<file path="config.mk">
export PLATFORM = ihp-sg13g2
export DESIGN_NAME = shared_reg_arbiter
export DESIGN_NICKNAME = d
export VERILOG_FILES = /design/src/rtl/shared_reg_arbiter.sv
export SDC_FILE = /design/constraint.sdc
export NUM_CORES = 1
export LEC_CHECK = 0
export BUFFER_PORTS_ARGS = -buffer_cell sg13g2_buf_1
export CORE_AREA = 20 20 98 101
export CTS_BUF_LIST = sg13g2_buf_16
export DETAILED_ROUTE_END_ITERATION = 16
export DIE_AREA = 0 0 118 121
export GPL_TIMING_DRIVEN = 0
export PLACE_DENSITY = 0.76
export SKIP_LAST_GASP = 1
export SLEW_MARGIN = 25
export SYNTH_ARGS = -nofsm -noshare
export SYNTH_HDL_FRONTEND = slang
export SYNTH_SLANG_ARGS = --single-unit
</file>
<file path="constraint.sdc">
create_clock -name clk -period 1.1 [get_ports clk]
set_input_delay 0.11 -clock clk [delete_from_list [all_inputs] [get_ports clk]]
set_output_delay 0.11 -clock clk [all_outputs]
set_load 0.05 [all_outputs]
</file>
<file path="src/rtl/shared_reg_arbiter.sv">
// rtl/shared_reg_arbiter.sv - round-robin arbiter owning one shared WIDTH-bit register
module shared_reg_arbiter #(
  parameter int N           = 4,
  parameter int WIDTH       = 8,
  parameter int HOLD_CYCLES = 2,
  localparam int OW         = (N > 1) ? $clog2(N) : 1,
  localparam int CW         = (HOLD_CYCLES > 1) ? $clog2(HOLD_CYCLES) : 1
) (
  input  logic               clk,
  input  logic               rst,
  input  logic [N-1:0]       req,
  input  logic [N*WIDTH-1:0] wdata,
  output logic [N-1:0]       gnt,
  output logic [OW-1:0]      owner,
  output logic               busy,
  output logic               last,
  output logic [WIDTH-1:0]   q,
  output logic [WIDTH-1:0]   qbar
);

  typedef enum logic [0:0] {
    S_IDLE = 1'b0,
    S_BUSY = 1'b1
  } state_t;

  state_t           state, state_nxt;
  logic [N-1:0]     gnt_nxt;
  logic [OW-1:0]    owner_nxt;
  logic [WIDTH-1:0] q_nxt;
  logic [CW-1:0]    cnt, cnt_nxt;
  logic [OW-1:0]    ptr, ptr_nxt;

  logic             found;
  logic [OW-1:0]    win_idx;
  logic [WIDTH-1:0] win_data;
  int               scan_idx;
  logic             arb_now;

  // Rotating priority search: first requester at or after ptr, wrapping.
  always_comb begin
    found    = 1'b0;
    win_idx  = '0;
    win_data = '0;
    scan_idx = 0;
    for (int i = 0; i < N; i++) begin
      scan_idx = int'(ptr) + i;
      if (scan_idx >= N) begin
        scan_idx = scan_idx - N;
      end
      if (!found && req[scan_idx]) begin
        found    = 1'b1;
        win_idx  = OW'(scan_idx);
        win_data = wdata[scan_idx*WIDTH +: WIDTH];
      end
    end
  end

  // Arbitrate when idle or on the final cycle of the current grant.
  assign arb_now = (state == S_IDLE) || (cnt == '0);

  // Next-state and next-register values; holding is the default.
  always_comb begin
    state_nxt = state;
    gnt_nxt   = gnt;
    owner_nxt = owner;
    q_nxt     = q;
    cnt_nxt   = cnt;
    ptr_nxt   = ptr;
    if (arb_now) begin
      if (found) begin
        state_nxt        = S_BUSY;
        gnt_nxt          = '0;
        gnt_nxt[win_idx] = 1'b1;
        owner_nxt        = win_idx;
        q_nxt            = win_data;
        cnt_nxt          = CW'(HOLD_CYCLES - 1);
        ptr_nxt          = (win_idx == OW'(N - 1)) ? '0 : win_idx + OW'(1);
      end else begin
        state_nxt = S_IDLE;
        gnt_nxt   = '0;
        owner_nxt = '0;
      end
    end else begin
      cnt_nxt = cnt - CW'(1);
    end
  end

  // State and shared register; reset aborts any grant and clears the register.
  always_ff @(posedge clk) begin
    if (rst) begin
      state <= S_IDLE;
      gnt   <= '0;
      owner <= '0;
      q     <= '0;
      cnt   <= '0;
      ptr   <= '0;
    end else begin
      state <= state_nxt;
      gnt   <= gnt_nxt;
      owner <= owner_nxt;
      q     <= q_nxt;
      cnt   <= cnt_nxt;
      ptr   <= ptr_nxt;
    end
  end

  assign busy = |gnt;
  assign last = busy && (cnt == '0);
  assign qbar = ~q;

endmodule

</file>
---- Yosys cells after proc, flatten, opt, wreduce, memory -nomap -nowiden ----
Cells that the tools add are included.
cells by class
  order comparisons ....................... 10
  reductions and logical operators ........ 11
  muxes and demuxes ....................... 36
  add/subtract/negate cells ............... 9
  equality and inequality tests ........... 2
  bitwise operators ....................... 3
  shifts and indexed selects .............. 4
operators with widths
  operator               number
  $lt A32 B4 Y1 const B  4
  $mux W32               4
  $shiftx A32 B32 Y8     4
  $mux W8                4
  $mux W1                16
  $mux W2                6
  $sub A3 B3 Y4 const B  3
  $ge A3 B3 Y1 const B   3
  $bmux W1 S2            4
  $not A8 Y8             1
  $add A2 B2 Y3 const B  2
  $logic_and A1 B1 Y1    5
  $mux W4                1
  $reduce_or A4 Y1       1
  $sub A2 B3 Y4 const B  1
  $add A2 B1 Y3 const B  1
  $ge A2 B3 Y1 const B   1
  $logic_not A1 Y1       3
  $lt A2 B3 Y1 const B   1
  $add A2 B1 Y2 const B  1
  $demux W1 S2           1
  $eq A2 B2 Y1 const B   1
  $ge A2 B1 Y1 const B   1
  $ne A2 B2 Y1 const B   1
  other kinds (4)        5
word-level totals
  flip-flop bits (word level) ............. 18
  input port bits ......................... 38

---- Longest topological paths before layout ----
Gate-level depths: netlist of the first run.
  word-level depth ........................ 20
  depth in mapped cells ................... 8
  gate-level depth less buffers ........... 6

---- Worst setup path before layout of the first run ----
No wires, ideal clock.
  kind .................................... reg2out
  start point ............................. reg gnt[3]
  end point ............................... out last
  cell stages (with the launch flop) ...... 3
  arrival ................................. 1.033 ns
  path slack .............................. -0.043 ns
  buffers on the path ..................... 0
  cells stage by stage .................... dfrbpq_1 -> or4_1 -> nor2b_1
on the way
  cells in the longest elaborated chain, start to end .. 2
ends and longest elaborated chain
  item                    line  RTL
  start, declared         13    output logic [N-1:0] gnt,
  start signal, assigned  99    gnt <= gnt_nxt;
  $reduce_or A4 Y1        107   assign busy = |gnt;
  net busy                15    output logic busy,
  $logic_and A1 B1 Y1     108   assign last = busy && (cnt == '0);
  end, declared           16    output logic last,
The timed path passes the listed nets, and every way through them passes these cells.

---- Worst setup path in the final report of the first run ----
  start point ............................. reg ptr[0]
  end point ............................... reg q[3]
on the way
  cells in the longest elaborated chain, start to end .. 16
ends and longest elaborated chain
  item                                                                    line  RTL
  start, declared                                                         31    logic [OW-1:0] ptr, ptr_nxt;
  start signal, assigned                                                  103   ptr <= ptr_nxt;
  parallel branches: the longest is 16 deep, another holds $sub A3 B3 Y4  --
  end signal, assigned                                                    101   q <= q_nxt;
  end, declared                                                           17    output logic [WIDTH-1:0] q,
Several ways; the timed one is not identified. The select of a mux whose other input is x is not followed.
A chain may end at the register's enable or synchronous reset.

==> results of run 1 <==
==> synthesized netlist by cell type <==
library cell	instances
nor4_1	1
nor3_1	2
mux2_2	4
buf_16	1
buf_4	7
nor2b_1	8
nand2b_1	1
nor2b_2	1
a21o_1	1
buf_8	3
nor3_2	1
dfrbpq_1	18
nand3_1	3
mux2_1	29
or2_1	2
buf_1	3
nor2_1	9
a221oi_1	17
a22oi_1	12
inv_1	12
nand2_1	7
and2_1	2
buf_2	2
or4_1	1
o21ai_1	12
a21oi_1	7
tiehi	1
and3_1	1
==> final cells by class <==
type	instances	area [um2]
fillers	297	2092
multi-input cells	121	1548
flip-flops and latches	18	885.4
repair buffers	75	649.6
plain buffers	15	266.7
clock buffers	5	226.8
tie cells	18	130.6
inverters	12	68.95
clock inverters	2	10.89
==> cells in the final DEF, fill, tap and decap left out <==
master	synthesis	routed
a22oi_1	12	12
nor4_2	0	1
nand2_2	0	1
and2_1	2	2
or4_1	1	1
nor2_2	0	2
nor2b_1	8	7
dfrbpq_1	18	16
nand2_1	7	6
buf_8	3	5
nand3_1	3	3
inv_1	12	12
nor3_1	2	1
mux2_2	4	4
or2_1	2	2
o21ai_1	12	12
dfrbpq_2	0	2
a221oi_1	17	17
tiehi	1	18
buf_2	2	5
buf_4	7	8
buf_1	3	69
inv_2	0	2
mux2_1	29	29
nor2b_2	1	2
buf_16	1	8
a21oi_1	7	7
nor2_1	9	7
nor3_2	1	2
a21o_1	1	1
nand2b_1	1	1
and3_2	0	1
==> state kept, by name, summed over array words and instances, names as in the netlist <==
| name | cells |
|---|---|
| cnt | 1 |
| gnt | 4 |
| owner | 2 |
| ptr | 2 |
| q | 8 |
| state | 1 |
==> power by group <==
group / total (mW) / internal (mW) / switching (mW)
logic: 0.906 / 0.386 / 0.520
clock network: 0.903 / 0.666 / 0.237
registers: 1.02 / 0.992 / 0.0327
==> cells by family (layout without fill, tap and decap cells) <==
family | count (synthesis) | in the layout | share of synthesized area [%]
simple gates | 39 | 39 | 12.71
mux | 33 | 33 | 22.23
buf+inv | 28 | 109 | 11.84
other cells | 1 | 18 | 0.2662
flops | 18 | 18 | 32.34
compound gates | 49 | 49 | 20.61
==> routing by layer <==
layer / vias to the layer above / wire length [um] / global-route usage [%]
Metal5: - / 0 / 0
Metal3: 45 / 2863 / 9.157
Metal1: 817 / - / -
Metal2: 732 / 3755 / 18.42
Metal4: 0 / 243 / 0
==> repair_timing <==
action,CTS,global route
endpoints found under the setup margin,11,11
gates resized for setup,22,6
gates cloned,0,0
setup buffers,5,3
pin swaps,6,19
==> stage by stage <==
step | TNS, ns | total power [mW] | cell area, um2 | utilization, % | hold slack [ns]
3_5_place_dp | -3.150 | 1.850 | 3340 | 56.82 | 0.2521
4_1_cts | -0.04912 | 2.816 | 3732 | 63.49 | 0.1013
2_1_floorplan | 0 | 1.648 | 2854 | - | 0.2601
3_3_place_gp | -0.7833 | 1.828 | 3275 | 55.71 | 0.2872
5_1_grt | -0.7872 | 2.933 | 3787 | 64.41 | 0.1025
6_report | -0.1568 | 2.834 | 3787 | 64.41 | 0.1100
==> worst reg2reg max path: stages (launching register included) <==
cell and delay (ns):
dfrbpq_2 0.19, buf_8 0.08, buf_16 0.07, nor2_2 0.07, and2_1 0.10, o21ai_1 0.05, o21ai_1 0.05, buf_4 0.14
a22oi_1 0.10, a221oi_1 0.14
==> final timing paths <==
check | endpoint | slack [ns] | cells past startpoint
worst max register to register | q[3]$_SDFFE_PP0P_ | -0.04 | 9
worst min-delay path | q[3]$_SDFFE_PP0P_ | 0.11 | 2
worst min register to register | owner[1]$_SDFFE_PP0P_ | 0.29 | 2
worst max-delay path | q[3]$_SDFFE_PP0P_ | -0.04 | 9
==> impl_metrics.env, run 1 <==
export IMPL_startpoint="ptr[0]$_SDFFE_PP0P_"
export IMPL_powerDensity_nw_per_um2=748.4
export IMPL_post_drt_wl_per_cell_um=25.80
export IMPL_hp_class="in -> reg"
export IMPL_grt_pass1_vias=1553
export IMPL_drc=0
export IMPL_synth_area_leader_cell="dfrbpq_1"
export IMPL_clock_fmax_mhz=876.8
export IMPL_grt_usage_pct=6.553
export IMPL_cp_end_kind="flip-flop"
export IMPL_clock_skew_ns=0.002956
export IMPL_critPathBufInv=3
export IMPL_synth_top_area_share_pct=32.34
export IMPL_firstDrtPassIters=4
export IMPL_fin_crit_sh_pct=103.7
export IMPL_antenna_found_initial=0
export IMPL_worstSetupPathType="reg -> reg"
export IMPL_clk_pin_slew_ns=0.02
export IMPL_place_gp_congestion=0.5349
export IMPL_route_vias_total=1594
export IMPL_htreeDepth=2
export IMPL_initial_core_util_pct=46.39
export IMPL_grt_overflow=0
export IMPL_cp_required_ns=1.09
export IMPL_grt_max_degree=9
export IMPL_vdd_drop_max_v=0.004417
export IMPL_slowest_delay_ns=0.19
export IMPL_io_buffers=58
export IMPL_r2r_start="ptr[0]$_SDFFE_PP0P_"
export IMPL_hpwl_mm=5.286
export IMPL_drive_gt1_share_pct=16.17
export IMPL_avgSynthCellArea_um2=16.23
export IMPL_synth_warnings=1
export IMPL_insertedDiodeCount=0
export IMPL_outcome="finished, violations left"
export IMPL_dr_first_iter_drc_count=124
export IMPL_setup_violations=8
export IMPL_hold_path_startpoint="rst"
export IMPL_crit_path_start_kind="flip-flop"
export IMPL_avgViaCountPerCell=5.992
export IMPL_pre_cts_ws_ns=-0.4181
export IMPL_netlist_instances=168
export IMPL_rsz0062_at_grt="true"
export IMPL_synthDistinctLibCells=28
export IMPL_die_area_um2=14280
export IMPL_areaGrowthSynthToFinish_pct=38.86
export IMPL_fin_cells=266
export IMPL_relSlewSlack_pct=90.86
export IMPL_ys_seq_elements=18
export IMPL_core_um2=5879
export IMPL_finalHoldViolCount=0
export IMPL_nets=304
export IMPL_placed_cells=252
export IMPL_maxCapViolCount=0
export IMPL_tightestPinTransition_ns=0.2291
export IMPL_clockBufferDepth=2
export IMPL_drv_fanout=0
export IMPL_cpMaxStageDelayCell="dfrbpq_2"
export IMPL_wl_mm=6.862
export IMPL_fp_dieW_um=118
export IMPL_fin_crit_ns=1.140
export IMPL_ys_top_cells_by_area="dfrbpq_1 (32%), mux2_1 (19%), a221oi_1 (9.1%)"
export IMPL_holdBufCountCts=0
export IMPL_cts_sinks=18
export IMPL_root_buffer="buf_16"
export IMPL_cts_tree="built"
export IMPL_drv_slew=0
export IMPL_clk_latency_ns=0.14
export IMPL_leakage_nw=160.9
export IMPL_finalWorstSetupSlack_ns=-0.04048
export IMPL_grt_pass1_wl_mm=10.14
export IMPL_critPathTopFamily="compound AO/OA/AOI/OAI gates"
export IMPL_arrival_ns=1.13
export IMPL_well_tap_count=0
export IMPL_io_pins=62
export IMPL_cpMostUsedCell="o21ai_1"
export IMPL_yosysSeqAreaShare_pct=32.34
export IMPL_rows=20
export IMPL_numCtsBuffers=5
export IMPL_violations="negative setup slack"
export IMPL_netlist_area_um2=2727
export IMPL_path_cells="buf_8 -> buf_16 -> nor2_2 -> and2_1 -> o21ai_1 -> o21ai_1 -> buf_4 -> a22oi_1 -> a221oi_1"
export IMPL_die_y_um=121
export IMPL_critPathMaxFanout=8
export IMPL_ant_nets=0
No activity file was read; power rests on OpenSTA's default activity.
==> inputs of run 2 (changes only) <==
--- a/config.mk
+++ b/config.mk
@@ -6,12 +6,12 @@
 export NUM_CORES = 1
 export LEC_CHECK = 0
 export BUFFER_PORTS_ARGS = -buffer_cell sg13g2_buf_1
-export CORE_AREA = 20 20 98 101
+export CORE_AREA = 20 20 104 107
 export CTS_BUF_LIST = sg13g2_buf_16
 export DETAILED_ROUTE_END_ITERATION = 16
-export DIE_AREA = 0 0 118 121
+export DIE_AREA = 0 0 124 127
 export GPL_TIMING_DRIVEN = 0
-export PLACE_DENSITY = 0.76
+export PLACE_DENSITY = 0.67
 export SKIP_LAST_GASP = 1
 export SLEW_MARGIN = 25
 export SYNTH_ARGS = -nofsm -noshare
==> run 2 against run 1 <==
Effect of this change:
- the flow still finishes with violations (negative setup slack)
- die area increased by 10%
- sequential share of layout area increased by 0.14 points
- core utilization decreased by 10 points
- flip-flop and latch count unchanged
- highest routed layer unchanged
- combinational power decreased by 1%
- critical path depth decreased by 1
- sequential power about the same
- largest power group unchanged
- global-route usage decreased by 0.36 points
- clock power decreased by 0.4%
==> impl_metrics.env, run 2 (same netlist as run 1, synthesis figures left out) <==
export IMPL_grt_pass1_vias=1706
export IMPL_setup_violations=9
export IMPL_relSlewSlack_pct=90.25
export IMPL_outcome="finished, violations left"
export IMPL_holdWs_ns=0.1163
export IMPL_reg_top3="q x8, gnt x4"
export IMPL_fin_crit_ns=1.160
export IMPL_clk_pin_slew_ns=0.02
export IMPL_slowest_delay_ns=0.21
export IMPL_clock_skew_ns=0.0005327
export IMPL_num_fill_cells=411
export IMPL_post_drt_wl_per_cell_um=25.71
export IMPL_ant_nets=0
export IMPL_largest_register_ffs=8
export IMPL_path_cells="buf_8 -> buf_16 -> buf_1 -> buf_4 -> buf_8 -> mux2_2 -> a221oi_1 -> a221oi_1"
export IMPL_initial_core_util_pct=39.26
export IMPL_core_um2=6946
export IMPL_fp_dieW_um=124
export IMPL_cp_end_kind="flip-flop"
export IMPL_route_vias_total=1555
export IMPL_drv_slew=0
export IMPL_layout_commonest_cell="buf_1"
export IMPL_grt_pass1_wl_mm=10.94
export IMPL_drv_fanout=0
export IMPL_numCtsBuffers=5
export IMPL_grt_max_degree=9
export IMPL_finalHoldViolCount=0
export IMPL_die_y_um=127
export IMPL_violations="negative setup slack"
export IMPL_well_tap_count=0
export IMPL_rsz0062_at_grt="true"
export IMPL_vdd_drop_max_v=0.005151
export IMPL_top_register="q"
export IMPL_wl_mm=6.916
export IMPL_clockBufferDepth=2
export IMPL_powerDensity_nw_per_um2=749.0
export IMPL_hp_class="in -> reg"
export IMPL_leakage_nw=223.6
export IMPL_tightestPinTransition_ns=0.2446
export IMPL_areaGrowthSynthToFinish_pct=38.06
export IMPL_placed_cells=252
export IMPL_nets=307
export IMPL_io_buffers=58
export IMPL_grt_overflow=0
export IMPL_clock_fmax_mhz=862.1
export IMPL_clk_latency_ns=0.13
export IMPL_holdBufCountCts=0
export IMPL_worstSetupPathType="reg -> reg"
export IMPL_root_buffer="buf_16"
export IMPL_die_area_um2=15750
export IMPL_multi_input_area_um2=1540
export IMPL_register_area_um2=885.4
export IMPL_dr_first_iter_drc_count=91
export IMPL_rows=22
export IMPL_cpMaxStageDelayCell="dfrbpq_2"
export IMPL_drc=0
export IMPL_critPathMaxFanout=8
export IMPL_htreeDepth=2
export IMPL_fin_crit_sh_pct=105.5
export IMPL_hpwl_mm=5.382
export IMPL_fin_cells=269
export IMPL_arrival_ns=1.16
export IMPL_final_cell_mix="buf_1 (71), mux2_1 (29), tiehi (18), a221oi_1 (17), dfrbpq_1 (16)"
export IMPL_firstDrtPassIters=4
export IMPL_crit_path_start_kind="flip-flop"
export IMPL_antenna_found_initial=0
export IMPL_avgViaCountPerCell=5.781
export IMPL_io_pins=62
export IMPL_drive_gt1_share_pct=15.99
export IMPL_cts_sinks=18
export IMPL_cts_tree="built"
export IMPL_place_gp_congestion=0.5773
export IMPL_maxCapViolCount=0
export IMPL_insertedDiodeCount=0
export IMPL_grt_usage_pct=6.197
export IMPL_finalWorstSetupSlack_ns=-0.06000
export IMPL_cp_required_ns=1.10
## run 2: what timing repair did
action | CTS | global route
pin swaps | 13 | 14
setup buffers | 8 | 3
gates resized for setup | 16 | 11
cloned | 0 | 0
setup endpoints to repair | 10 | 13
## run 2: worst max-delay path: cells and delay by family, from the launching register on
family / cells / cell delay, ns
buffers and inverters: 5 / 0.40
AOI/OAI and AO/OA: 2 / 0.24
DFF: 1 / 0.21
muxes: 1 / 0.18
## run 2: where the power goes
part	switching (mW)	internal, mW	total, mW
sequential	0.0341	0.992	1.03
combinational	0.517	0.377	0.894
clock	0.233	0.666	0.899
## run 2: metrics by stage
stage | power [mW] | util (%) | cell area [um2] | worst slack (ns) | TNS (ns)
after floorplan | 1.648 | - | 2854 | 0.01688 | 0
after global placement | 1.835 | 47.15 | 3275 | -0.1253 | -0.9103
after detailed placement | 1.855 | 48.09 | 3340 | -0.4226 | -3.410
after CTS | 2.823 | 53.68 | 3729 | -0.04040 | -0.1728
after global routing | 2.936 | 54.21 | 3765 | -0.1422 | -1.138
final | 2.820 | 54.21 | 3765 | -0.06000 | -0.3680
## run 2: per-layer routing
| layer | routed length (um) | part of all wire, % | track usage, % |
|---|---|---|---|
| Metal5 | 0 | 0 | 0 |
| Metal4 | 98 | 1.4 | 0 |
| Metal3 | 3242 | 47 | 10.05 |
| Metal2 | 3576 | 52 | 15.48 |
## run 2: final cells by class
cell class / instances / area share, %
Clock buffer: 5 / 6.024
Sequential cell: 18 / 23.52
Buffer: 15 / 6.843
Timing Repair Buffer: 78 / 17.16
Inverter: 12 / 1.783
Clock inverter: 2 / 0.2892
Tie cell: 18 / 3.470
Multi-Input combinational cell: 121 / 40.92
## run 2: worst paths after layout
check | startpoint | to | slack (ns) | cells after the start
setup reg to reg | ptr[0]$_SDFFE_PP0P_ | q[2]$_SDFFE_PP0P_ | -0.06 | 8
hold / removal | rst | q[6]$_SDFFE_PP0P_ | 0.12 | 2
hold reg to reg | owner[0]$_SDFFE_PP0P_ | owner[0]$_SDFFE_PP0P_ | 0.30 | 2
setup / recovery | ptr[0]$_SDFFE_PP0P_ | q[2]$_SDFFE_PP0P_ | -0.06 | 8
==> inputs of run 3 (changes only) <==
--- a/config.mk
+++ b/config.mk
@@ -10,7 +10,7 @@
 export CTS_BUF_LIST = sg13g2_buf_16
 export DETAILED_ROUTE_END_ITERATION = 16
 export DIE_AREA = 0 0 124 127
-export GPL_TIMING_DRIVEN = 0
+export GPL_TIMING_DRIVEN = 1
 export PLACE_DENSITY = 0.67
 export SKIP_LAST_GASP = 1
 export SLEW_MARGIN = 25
==> run 3 against run 2 <==
Effect of this change:
- the flow now finishes without violations
- highest routed layer unchanged
- critical path depth shrank 3
- register-to-register slack gained 0.08 ns
- combinational power shrank 5.7%
- final area shrank 2.9%
- setup slack gained 0.079 ns
- core utilization shrank 1.6 points
- clock-buffer cell count is the same
- clock power shrank 0.8%
- non-clock buffer count grew 6
- flip-flop and latch count is the same
- via count shrank 1.4%
==> impl_metrics.env, run 3 (same netlist as run 1, synthesis figures left out) <==
export IMPL_cp_required_ns=1.10
export IMPL_reg_top3="q x8, gnt x4"
export IMPL_r2r_cells=5
export IMPL_timing_rr_end="q[0]$_SDFFE_PP0P_"
export IMPL_outcome="complete, no violations"
export IMPL_core_um2=6946
export IMPL_io_pins=62
export IMPL_cp_end_kind="flip-flop"
export IMPL_critPathMaxFanout=8
export IMPL_drive_gt1_share_pct=12.36
export IMPL_final_setup_tns_ns=0
export IMPL_finalPower_mw=2.758
export IMPL_fin_cells=275
export IMPL_holdWs_ns=0.1838
export IMPL_clk_pin_slew_ns=0.02
export IMPL_wl_metal2_mm=3.446
export IMPL_clk_latency_ns=0.13
export IMPL_arrival_ns=1.08
export IMPL_p_sw_mw=0.7595
export IMPL_cts_sinks=18
export IMPL_powerDensity_nw_per_um2=754.3
export IMPL_insertedDiodeCount=0
export IMPL_holdBufCountCts=0
export IMPL_slowest_delay_ns=0.21
export IMPL_grt_overflow=0
export IMPL_hpwl_mm=5.330
export IMPL_leakage_nw=224.0
export IMPL_placed_cells=267
export IMPL_grt_pass1_vias=1653
export IMPL_tightestPinTransition_ns=0.2316
export IMPL_nets=313
export IMPL_initial_core_util_pct=39.26
export IMPL_relSlewSlack_pct=90.76
export IMPL_firstDrtPassIters=4
export IMPL_place_gp_congestion=0.5718
export IMPL_vdd_drop_max_v=0.005327
export IMPL_critPathBufInv=2
export IMPL_worstSetupPathType="reg -> reg"
export IMPL_clock_fmax_mhz=925.5
export IMPL_r2r_start="ptr[0]$_SDFFE_PP0P_"
export IMPL_grt_usage_pct=5.693
export IMPL_die_y_um=127
export IMPL_internal_power_mw=1.998
export IMPL_worstHoldPathCells=2
export IMPL_critPathTopFamily="buffers and inverters"
export IMPL_areaGrowthSynthToFinish_pct=34.07
export IMPL_avgViaCountPerCell=5.575
export IMPL_pre_cts_ws_ns=-0.1027
export IMPL_numCtsBuffers=5
export IMPL_htreeDepth=2
export IMPL_post_drt_wl_per_cell_um=23.27
export IMPL_clkPwrFrac_pct=32.4
export IMPL_path_cells="buf_2 -> buf_2 -> mux2_1 -> a221oi_1 -> a221oi_1"
export IMPL_largest_register_ffs=8
export IMPL_io_buffers=61
export IMPL_setup_violations=0
export IMPL_drv_slew=0
export IMPL_root_buffer="buf_16"
export IMPL_min_to="owner[0]$_SDFFE_PP0P_"
export IMPL_layout_commonest_cell="buf_1"
export IMPL_cpMaxStageDelayCell="dfrbpq_2"
export IMPL_rsz0062_at_grt="true"
export IMPL_wl_metal3_mm=2.772
export IMPL_hold_path_startpoint="rst"
export IMPL_top_register="q"
export IMPL_rows=22
export IMPL_clock_skew_ns=0.001362
export IMPL_die_area_um2=15750
export IMPL_hp_class="in -> reg"
export IMPL_clockBufferDepth=2
export IMPL_dr_first_iter_drc_count=73
export IMPL_drv_fanout=0
export IMPL_fin_crit_ns=1.081
export IMPL_p_seq_share_pct=37.1
export IMPL_crit_path_start_kind="flip-flop"
export IMPL_final_cell_mix="buf_1 (84), mux2_1 (29), tiehi (18), a221oi_1 (17), dfrbpq_1 (17)"
export IMPL_cts_tree="built"
export IMPL_antenna_found_initial=0
export IMPL_well_tap_count=0
export IMPL_fin_crit_sh_pct=98.23
export IMPL_grt_max_degree=9
export IMPL_drc=0
export IMPL_route_vias_total=1533
export IMPL_finalWorstSetupSlack_ns=0.01946
export IMPL_dr_wl_metal4_um=180
export IMPL_wl_mm=6.398
export IMPL_ant_nets=0
export IMPL_grt_pass1_wl_mm=10.08
export IMPL_finalHoldViolCount=0
export IMPL_maxCapViolCount=0
export IMPL_power_frac_comb_pct=30.6
export IMPL_swShare_pct=27.54
export IMPL_rrSetupSlack_ns=0.02
export IMPL_critical_path_cell_count=5
export IMPL_fp_dieW_um=124
[run 3: power by group through the flow]
| stage | Combinational, mW | Sequential, mW | Clock, mW |
|---|---|---|---|
| 2_1_floorplan | 0.520 | 1.13 | 0 |
| 3_3_place_gp | 0.822 | 1.03 | 0 |
| 3_5_place_dp | 0.826 | 1.03 | 0 |
| 4_1_cts | 0.835 | 1.02 | 0.909 |
| 5_1_grt | 0.911 | 1.03 | 0.932 |
| 6_report | 0.843 | 1.02 | 0.892 |
[run 3: what timing repair did]
| item | 4_1_cts | 5_1_grt |
|---|---|---|
| setup buffers | 1 | 0 |
| endpoints found under the setup margin | 10 | 14 |
| pin swaps | 1 | 13 |
| resized for setup | 3 | 8 |
[run 3: cell type report]
cell class	count	area (um2)
clock buffers	5	226.8
clock inverters	2	10.89
fillers	418	3290
inverters	12	68.95
multi-input cells	121	1540
flip-flops and latches	18	883.6
tie cells	18	130.6
repair buffers	99	794.7
[run 3: worst max path at each step]
stage                              to                 from  slack, ns
floorplan           q[0]$_SDFFE_PP0P_  ptr[0]$_SDFFE_PP0P_       0.02
global placement    q[6]$_SDFFE_PP0P_               req[2]      -0.08
detailed placement  q[0]$_SDFFE_PP0P_               req[2]      -0.10
CTS                 q[0]$_SDFFE_PP0P_  ptr[0]$_SDFFE_PP0P_      0.001
global route        q[0]$_SDFFE_PP0P_  ptr[0]$_SDFFE_PP0P_      -0.07
finish              q[0]$_SDFFE_PP0P_  ptr[0]$_SDFFE_PP0P_       0.02
[run 3: metal layers]
metal	up-vias	GRT usage (%)	share of wire (%)
Metal1	835	-	-
Metal2	668	14.54	54
Metal3	30	8.783	43
Metal4	0	0.3048	2.8
Metal5	-	0	0
[run 3: through the flow]
stage          area, um2  util (%)
3_3_place_gp        3371     48.54
5_1_grt             3656     52.64
3_5_place_dp        3371     48.54
2_1_floorplan       2854         -
4_1_cts             3632     52.30
6_report            3656     52.64
